## src/rtl/pd_enc_pkg.sv

```systemverilog
// Shared types and the RV32I field-to-word encoder used by insn_encoder.
// The encoder lives here so a reference model can call the same function.
package pd_enc_pkg;

  typedef enum logic [2:0] {
    FMT_R = 3'd0,
    FMT_I = 3'd1,
    FMT_S = 3'd2,
    FMT_B = 3'd3,
    FMT_U = 3'd4,
    FMT_J = 3'd5
  } fmt_e;

  typedef enum logic [1:0] {
    RUN   = 2'd0,
    DRAIN = 2'd1,
    DONE  = 2'd2
  } enc_state_e;

  localparam logic [31:0] ECALL_WORD = 32'h0000_0073;

  typedef struct packed {
    logic [31:0] word;
    logic        bad_fmt;  // fmt 6..7: nothing to encode
    logic        bad_imm;  // B/J branch offset with bit 0 set
  } enc_result_t;

  function automatic enc_result_t encode_insn(
    input logic [2:0]  fmt,
    input logic [6:0]  opcode,
    input logic [4:0]  rd,
    input logic [4:0]  rs1,
    input logic [4:0]  rs2,
    input logic [2:0]  funct3,
    input logic [6:0]  funct7,
    input logic [31:0] imm
  );
    enc_result_t r;
    // NOTE: every field gets a default before the case so no path leaves it unassigned.
    r = '0;
    case (fmt_e'(fmt))
      FMT_R: r.word = {funct7, rs2, rs1, funct3, rd, opcode};
      FMT_I: r.word = {imm[11:0], rs1, funct3, rd, opcode};
      FMT_S: r.word = {imm[11:5], rs2, rs1, funct3, imm[4:0], opcode};
      FMT_B: begin
        r.word    = {imm[12], imm[10:5], rs2, rs1, funct3, imm[4:1], imm[11], opcode};
        r.bad_imm = imm[0];
      end
      FMT_U: r.word = {imm[31:12], rd, opcode};
      FMT_J: begin
        r.word    = {imm[20], imm[10:1], imm[11], imm[19:12], rd, opcode};
        r.bad_imm = imm[0];
      end
      default: r.bad_fmt = 1'b1;
    endcase
    return r;
  endfunction

endpackage

```

## src/rtl/enc_fifo.sv

```systemverilog
// Synchronous FIFO with wrap-bit pointers, full/empty flags, a one-entry-left
// flag for drain detection, and a synchronous flush.
module enc_fifo #(
  parameter int DEPTH = 4,
  parameter int WIDTH = 32
) (
  input  logic             clk,
  input  logic             rst_n,
  input  logic             flush,
  input  logic             push,
  input  logic [WIDTH-1:0] push_data,
  input  logic             pop,
  output logic [WIDTH-1:0] pop_data,
  output logic             full,
  output logic             empty,
  output logic             one_left
);

  localparam int AW = $clog2(DEPTH);

  logic [AW:0]      wr_ptr_q, rd_ptr_q;
  logic [AW:0]      level;
  logic [WIDTH-1:0] mem_q [DEPTH];
  logic             do_push, do_pop;

  assign level    = wr_ptr_q - rd_ptr_q;
  assign empty    = (level == '0);
  assign full     = (level == (AW+1)'(DEPTH));
  assign one_left = (level == (AW+1)'(1));
  assign do_push  = push && !full;
  assign do_pop   = pop && !empty;
  assign pop_data = mem_q[rd_ptr_q[AW-1:0]];

  // NOTE: state registers use non-blocking assignments so all flops update together at the edge.
  always_ff @(posedge clk or negedge rst_n) begin
    if (!rst_n) begin
      wr_ptr_q <= '0;
      rd_ptr_q <= '0;
    end else if (flush) begin
      wr_ptr_q <= '0;
      rd_ptr_q <= '0;
    end else begin
      if (do_push) wr_ptr_q <= wr_ptr_q + (AW+1)'(1);
      if (do_pop)  rd_ptr_q <= rd_ptr_q + (AW+1)'(1);
    end
  end

  // NOTE: storage is deliberately not reset; the pointers alone define which entries are valid.
  always_ff @(posedge clk) begin
    if (do_push) mem_q[wr_ptr_q[AW-1:0]] <= push_data;
  end

endmodule

```

## src/rtl/insn_encoder.sv

```systemverilog
// Re-encodes decoded RV32I field bundles into instruction words and writes them
// to sequential memory addresses; an ECALL ends the program and raises done.
module insn_encoder
  import pd_enc_pkg::*;
#(
  parameter int                    ADDR_WIDTH = 32,
  parameter logic [ADDR_WIDTH-1:0] BASE_ADDR  = ADDR_WIDTH'(32'h0100_0000),
  parameter int                    FIFO_DEPTH = 4
) (
  input  logic                  clk,
  input  logic                  reset,
  input  logic                  restart,
  input  logic                  in_valid,
  output logic                  in_ready,
  input  logic [2:0]            in_fmt,
  input  logic [6:0]            in_opcode,
  input  logic [4:0]            in_rd,
  input  logic [4:0]            in_rs1,
  input  logic [4:0]            in_rs2,
  input  logic [2:0]            in_funct3,
  input  logic [6:0]            in_funct7,
  input  logic [31:0]           in_imm,
  output logic                  wr_valid,
  input  logic                  wr_ready,
  output logic [ADDR_WIDTH-1:0] wr_addr,
  output logic [31:0]           wr_data,
  output logic [15:0]           insn_count,
  output logic                  done,
  output logic                  err
);

  enc_state_e            state_q;
  logic                  rdy_en_q;
  logic [ADDR_WIDTH-1:0] addr_q;
  logic [15:0]           count_q;
  logic                  err_q, done_q;

  enc_result_t enc;
  logic        accept, push, wr_fire;
  logic        fifo_full, fifo_empty, fifo_one_left;
  logic [31:0] fifo_data;

  assign enc = encode_insn(in_fmt, in_opcode, in_rd, in_rs1, in_rs2,
                           in_funct3, in_funct7, in_imm);

  // rdy_en_q keeps in_ready low until the first edge after reset releases.
  assign in_ready = rdy_en_q && (state_q == RUN) && !fifo_full;
  assign accept   = in_valid && in_ready && !restart;
  assign push     = accept && !enc.bad_fmt;
  assign wr_valid = !fifo_empty;
  assign wr_fire  = wr_valid && wr_ready;
  assign wr_data  = fifo_empty ? 32'h0 : fifo_data;

  assign wr_addr    = addr_q;
  assign insn_count = count_q;
  assign done       = done_q;
  assign err        = err_q;

  enc_fifo #(.DEPTH(FIFO_DEPTH), .WIDTH(32)) u_fifo (
    .clk       (clk),
    .rst_n     (reset),
    .flush     (restart),
    .push      (push),
    .push_data (enc.word),
    .pop       (wr_fire),
    .pop_data  (fifo_data),
    .full      (fifo_full),
    .empty     (fifo_empty),
    .one_left  (fifo_one_left)
  );

  always_ff @(posedge clk or negedge reset) begin
    if (!reset) begin
      state_q  <= RUN;
      rdy_en_q <= 1'b0;
      addr_q   <= BASE_ADDR;
      count_q  <= '0;
      err_q    <= 1'b0;
      done_q   <= 1'b0;
    end else begin
      rdy_en_q <= 1'b1;
      if (restart) begin
        state_q <= RUN;
        addr_q  <= BASE_ADDR;
        count_q <= '0;
        err_q   <= 1'b0;
        done_q  <= 1'b0;
      end else begin
        if (wr_fire) begin
          addr_q <= addr_q + ADDR_WIDTH'(4);
          if (count_q != 16'hFFFF) count_q <= count_q + 16'd1;
        end
        if (accept && (enc.bad_fmt || enc.bad_imm)) err_q <= 1'b1;
        case (state_q)
          RUN:   if (push && enc.word == ECALL_WORD) state_q <= DRAIN;
          // No pushes happen in DRAIN, so popping the last entry empties the FIFO.
          DRAIN: if (wr_fire && fifo_one_left) begin
            state_q <= DONE;
            done_q  <= 1'b1;
          end
          DONE:    ;
          default: state_q <= RUN;
        endcase
      end
    end
  end

endmodule

```

## config.mk

```make
export PLATFORM = asap7
export DESIGN_NAME = insn_encoder
export DESIGN_NICKNAME = d
export VERILOG_FILES = /design/src/rtl/pd_enc_pkg.sv /design/src/rtl/enc_fifo.sv /design/src/rtl/insn_encoder.sv
export SDC_FILE = /design/constraint.sdc
export NUM_CORES = 1
export LEC_CHECK = 0
export BUFFER_PORTS_ARGS = -buffer_cell BUFx2_ASAP7_75t_R
export CAP_MARGIN = 40
export CORE_MARGIN = 1
export CORE_UTILIZATION = 39
export CORNER = BC
export CTS_CLUSTER_DIAMETER = 15
export CTS_CLUSTER_SIZE = 40
export DETAILED_ROUTE_END_ITERATION = 12
export SYNTH_ARGS = -nofsm -noshare
export SYNTH_HDL_FRONTEND = slang
export SYNTH_SLANG_ARGS = --single-unit
```

## constraint.sdc

```tcl
# times in ps, capacitances in fF
create_clock -name clk -period 450 [get_ports clk]
set_clock_uncertainty 10 [all_clocks]
set_input_delay 0 -clock clk [delete_from_list [all_inputs] [get_ports clk]]
set_output_delay 0 -clock clk [all_outputs]
set_load 1 [all_outputs]
```

==> metrics.md, run 1 <==
| Metric | Value |
|---|---|
| Final Hold Vio Count | 0 |
| CTS clk-pin slew, worst paths | ~16 ps |
| Die ar. | between 400 and 500 um^2 |
| Via count | 11,700 |
| Static leakage | 117 nW |
| Compound-Gate Fraction of Synth Area | 0.227 |
| Worst-skew pair later-pin latency | 67 ps |
| Unrepaired setup endpoints after global routing | no |
| Total grt overflow | 0 |
| Synth area leaders | DFFHQNx1 25%, DFFASRHQNx1 15%, NAND2x1 8.7% |
| Syn Std Cell Area | roughly 150 um^2 |
| Final Critical Period | 380 ps |
| I/O pin total | between 150 and 200 |
| Number of global-route vias before repair | 11,100 |
| Setup TNS Final | 0 ps |
| Die X | about 21 um |
| First-pass iteration count of the detailed router | 4 |
| Crit Path Class | reg -> out |
| WL M4 | 245 um |
| Wire length on M3 | 1750 um |
| Wirelength per Cell | 2.01 um |
| Simple-gate share of the synthesized area | 0.243 |
| Setup crit start kind | register |
| Worst endpoint data arrival time | ~370 ps |
| Clk sinks | about 190 |
| CTS Buffer Depth | 2 |
| Distinct cells, synth | 42 |
| Slew @ Worst Pin | between 200 and 300 ps |
| Fin nets | between 1,500 and 2,000 |
| Worst IR Drop VDD | ~3.9 mV |
| Hold path depth | 8 |
| Asr flop ratio synth | 0.308 |
| Post-synth top area share | 0.252 |
| Highest metal used | M5 |
| Main flop type after synthesis | DFFHQNx1 |
| Crit end category | primary output |
| R2R depth | 10 |
| Most frequent cell after synthesis | NAND2x1 |
| Status | completed |
| Post-route ant nets | 0 |
| Post-synthesis adder-cell area fraction | 0.00227 |
| Core Box Area | between 300 and 400 um^2 |
| Diode count | 0 |
| Largest area contributor in the netlist | DFFHQNx1 |
| Syn_area_per_cell | approximately 0.13 um^2 |
| Final Instance Area | approximately 190 um^2 |
| DRC viols | 0 |
| Period utilisation layout | 0.844 |
| Synth warn | 1 |
| GRT Util Overall | 0.0932 |
| Fmax achieved | 2630 MHz |
| Routed length on M2 | between 1000 and 1500 um |
| CTS resizes | 0 |
| Post-Layout Cell Count | roughly 1,700 |
| Initial Util | 0.397 |
| Worst-path fanout max | approximately 110 |
| Worst reg2reg setup slack | a little over 90 ps |
| Cell count after synthesis | 1,141 |
| Max Transition Viols Final | 0 |
| Main combinational cell family by area after synthesis | simple AND/OR/NAND/NOR gates |
| Finished Core Util | 0.508 |
| Critical Path Source | u_fifo.rd_ptr_q[1] |
| Max-Cap Viols | 0 |
| CTS tree | done |
| Power Density | between 10,000 and 15,000 nW/um^2 |
| Drt total wl | about 3500 um |
| CTS H-tree depth | 4 |
| Global-route wire length before repair | 5500 um |
| Die Ht | 21.5 um |
| Worst r2r src | u_fifo.wr_ptr_q[1] |
| Max_slew headroom | 0.128 |
| Capturing point of the worst reg2reg path | u_fifo.mem_q[1][13] |
| Post-synth top cells | 147 x NAND2x1, 135 x INVx1, 128 x DFFHQNx1 |
| Worst Slack Setup Final | between 60 and 70 ps |
| Dpl cells | 1,426 |
| Pre-CTS setup slack | between 100 and 150 ps |
| DRT iter0 DRCs | approximately 210 |
| DR vias/cell | ~6.7 |
| Setup violations, final | 0 |
| XOR/XNOR Fraction of Synth Area | 0.0439 |
| Largest net degree at the start of global routing | ~110 |
| Register bit total from synthesis | 185 |
| Critical Path Sink | wr_data[16] |
| Post-synthesis sequential area ratio | 0.398 |
| Num CTS Buffers | 17 |
| Share of post-route cells with drive strength above 1 | 0.513 |
| I/O Buffers | between 150 and 200 |
| Req. time, crit path | between 400 and 500 ps |
| Clk root buf | BUFx4 |
| Area after DPL | approximately 160 um^2 |
| P&R area growth vs syn | 27.9% |
| FILL cells | approximately 2,000 |
| GPL Wtd Cong | between 0.5 and 0.6 |
| HPWL Detailed | around 2200 um |
| Worst hold path type | in -> reg |
| Site Rows | 71 |
==> layer usage <==
metal / vias to the layer above / global-route usage
M5: 0 / 0.0264
M2: 6363 / 0.212
M1: 4623 / -
M4: 141 / 0.0243
M3: 557 / 0.191
M7: - / 0
M6: 0 / 0
==> metrics by stage <==
step / power, mW / hold WS [ps]
final: 2.44 / 4.80
after global routing: 2.52 / 1.15
after CTS: 2.45 / 0.610
after detailed placement: 1.81 / -0.0132
after global placement: 1.80 / 16.6
after floorplan: 1.62 / -35.8
==> kinds of logic after synthesis <==
group,Yosys count
flops,185
fa+ha+maj,2
buf+inv,215
other cells,2
simple gates,395
compound gates,303
xor+xnor,39
==> layout make-up <==
class	instances	area, um^2	share of cell area
clock inverter	15	3.88	0.0205
timing repair buffer	454	34.1	0.180
tie	60	2.62	0.0139
multi-input combinational	739	76.4	0.403
inverter	135	5.90	0.0312
tap	142	4.14	0.0219
sequential	185	58.9	0.311
clock buffer	17	3.37	0.0178
==> critical path, cell delays in order, from the launching register on <==
cell and delay (ps):
DFFASRHQNx1 58, BUFx6f 26, BUFx24 28, NAND2x1 42, OA211x2 25, OA21x2 18, BUFx2 14
==> power by group <==
group	internal, mW	leakage, nW	total, mW	switching, mW
Combinational	0.587	86.9	0.988	0.401
Sequential	0.793	25.5	0.901	0.108
Clock	0.249	5.02	0.547	0.299
==> flip-flops by register name, indices dropped and copies added (netlist names) <==
register,flops
rdy_en_q,1
state_q,2
done,1
wr_addr,30
u_fifo.mem_q,128
err,1
u_fifo.wr_ptr_q,3
insn_count,16
u_fifo.rd_ptr_q,3
==> worst min-delay path by stage <==
stage                     from                  end
global route         in_imm[5]  u_fifo.mem_q[0][25]
detailed placement       reset           wr_addr[9]
global placement       restart                 done
floorplan                reset          wr_addr[24]
CTS                 in_imm[11]  u_fifo.mem_q[3][20]
finish               in_imm[5]  u_fifo.mem_q[0][25]
==> placed cells by master, fill, tap and decap left out, types with 22 or more instances in the layout <==
cell         synthesis  final
OR4x1               32     32
OR2x2               33     33
OR3x1               26     26
OA211x2             70     70
NAND2x1            147    147
DFFASRHQNx1         57     57
NOR2x1              22     22
OA21x2             124    124
DFFHQNx1           128    128
AO21x1              45     45
INVx1              135    135
TIEHIx1              1     58
AND3x1              27     27
BUFx2               59    442
AND2x2              79     79
==> what timing repair did <==
item | 4_1_cts | 5_1_grt
setup buffers | 0 | 0
hold buffers | 286 | 3
hold endpoints to repair | 201 | 3
(Power assumes the default switching activity.)
==> inputs of run 2 (changes only) <==
==> constraint.sdc (replaced) <==
# times in ps, capacitances in fF
create_clock -name clk -period 330 [get_ports clk]
set_clock_uncertainty 10 [all_clocks]
set_input_delay 0 -clock clk [delete_from_list [all_inputs] [get_ports clk]]
set_output_delay 0 -clock clk [all_outputs]
set_load 1 [all_outputs]
==> run 2 against run 1 <==
Against the previous run: die area did not move; clock power rose by 40%; global-route usage barely moved; largest cell class unchanged; highest routed layer is now M7.
==> metrics.md, run 2 (same netlist as run 1, synthesis figures left out) <==
| Metric | Value |
|---|---|
| Slowest cell on the critical path | DFFASRHQNx1 |
| Initial Util | 0.397 |
| Finished Core Util | 0.508 |
| Die Ht | roughly 21 um |
| Fmax achieved | 3210 MHz |
| Setup crit start kind | register |
| Global-route wire length before repair | approximately 5500 um |
| CTS Buffer Depth | 2 |
| Delay-heaviest family, CP | buffers and inverters |
| CTS tree | done |
| Req. time, crit path | ~320 ps |
| Buf/Inv on CP | 3 |
| Clk root buf | BUFx4 |
| P&R area growth vs syn | 28.0% |
| Max_slew headroom | 0.584 |
| Worst-skew pair later-pin latency | between 60 and 70 ps |
| Max reg flops | 128 |
| Slew @ Worst Pin | about 130 ps |
| Post-route ant nets | 0 |
| Most common cell after layout, fill and taps aside | BUFx2 |
| Via count | between 10,000 and 15,000 |
| Share of post-route cells with drive strength above 1 | 0.514 |
| Most frequent cells in the layout | 432 x BUFx2, 147 x NAND2x1, 135 x INVx1, 128 x DFFHQNx1, 124 x OA21x2 |
| CTS clk-pin slew, worst paths | 16 ps |
| GPL Wtd Cong | 0.557 |
| Core Box Area | 373 um^2 |
| Fin nets | roughly 1,700 |
| Site Rows | between 70 and 80 |
| Unrepaired setup endpoints after global routing | no |
| Die ar. | around 460 um^2 |
| Period utilisation layout | 0.944 |
| Setup TNS Final | 0 ps |
| I/O Buffers | about 150 |
| Worst-path fanout max | 33 |
| Die X | around 21 um |
| I/O pin total | roughly 160 |
| Max-Cap Viols | 0 |
| Worst endpoint data arrival time | 302 ps |
| GRT Util Overall | 0.0930 |
| DRC viols | 0 |
| Power Density | between 15,000 and 20,000 nW/um^2 |
| CTS H-tree depth | 4 |
| Largest net degree at the start of global routing | 73 |
| First-pass iteration count of the detailed router | 4 |
| Min Hold Slack | just under 1 ps |
| Crit Path Class | reg -> out |
| Diode count | 0 |
| Final Critical Period | 312 ps |
| Static leakage | about 120 nW |
| HPWL Detailed | 2260 um |
| Max incr delay on CP | approximately 44 ps |
| Worst hold path type | in -> async |
| FILL cells | approximately 2,000 |
| Num CTS Buffers | 17 |
| Max Transition Viols Final | 0 |
| Total grt overflow | 0 |
| Drt total wl | 3500 um |
| DR vias/cell | just under 7 |
| Number of global-route vias before repair | between 10,000 and 15,000 |
| DRT iter0 DRCs | ~220 |
| Setup violations, final | 0 |
| Clk sinks | between 150 and 200 |
| Status | completed |
| Number of post-CTS setup repair buffers | 0 |
| Area after DPL | about 160 um^2 |
| Final Hold Vio Count | 0 |
| Worst reg2reg setup slack | between 20 and 30 ps |
| Final Instance Area | about 190 um^2 |
| Worst IR Drop VDD | about 5.7 mV |
| Wirelength per Cell | ~2 um |
| CP Cell Sequence | INVx1, FAx1, XNOR2x1, XOR2x2, NAND2x1, BUFx3, OA21x2, BUFx2 |
| Crit end category | primary output |
==> run 2: cell count changes in the layout (fill, tap and decap cells not counted) <==
cell	delta
CKINVDCx8	-2
BUFx3	+11
INVx6	+2
CKINVDCx10	-2
INVx3	-1
CKINVDCx9p33	+1
CKINVDCx5p33	+1
BUFx2	-10
BUFx6f	+6
CKINVDCx6p67	-1
BUFx12	-1
==> run 2: area by class of cell <==
type	instances	area, um^2	share of cell area
Inverter	135	5.90	0.0312
Clock buffer	19	3.88	0.0205
Clock inverter	13	3.08	0.0162
Tie cell	60	2.62	0.0139
Tap cell	142	4.14	0.0219
Multi-Input combinational cell	739	76.4	0.403
Timing Repair Buffer	458	34.5	0.182
Sequential cell	185	58.9	0.311
==> run 2: tightest hold or removal path: stages <==
cell and delay, ps:
BUFx2 10, BUFx2 11, BUFx2 11, BUFx2 11, BUFx2 11, BUFx2 14
BUFx3 29
==> run 2: power by group <==
| group | internal, mW | switching (mW) |
|---|---|---|
| combinational | 0.796 | 0.543 |
| sequential | 1.08 | 0.149 |
| clock | 0.373 | 0.394 |
==> run 2: through the flow <==
stage / std cells / worst slack, ps / power, mW
finish: 1751 / 18.5 / 3.34
detailed placement: 1441 / 42.8 / 2.47
floorplan: 1199 / 18.8 / 2.21
global placement: 1440 / 44.5 / 2.46
CTS: 1750 / 16.2 / 3.35
global route: 1751 / 3.47 / 3.45
==> run 2: path summary, 6_finish.rpt <==
kind | start | to | cells past startpoint
max in group asynchronous | reset | wr_addr[24] | 7
min reg2reg | u_fifo.mem_q[1][22] | u_fifo.mem_q[1][22] | 1
max reg2reg | u_fifo.wr_ptr_q[1] | u_fifo.mem_q[2][10] | 11
min | reset | insn_count[1] | 7
max | u_fifo.wr_ptr_q[1] | wr_data[14] | 8
min in group clk | in_opcode[5] | u_fifo.mem_q[1][5] | 7
==> run 2: per-layer routing <==
layer,wire length (um),GRT usage,share of wire
M2,1410,0.213,0.40
M3,1710,0.189,0.49
M4,252,0.0252,0.072
M5,122,0.0245,0.035
M6,0,0,0
M7,5,0.00122,0.0014
==> run 2: repair_timing <==
| action | CTS | global route |
|---|---|---|
| hold endpoints to repair | 213 | 1 |
| setup endpoints to repair | 0 | 0 |
| gates resized for setup | 0 | 0 |
| hold buffers | 277 | 1 |
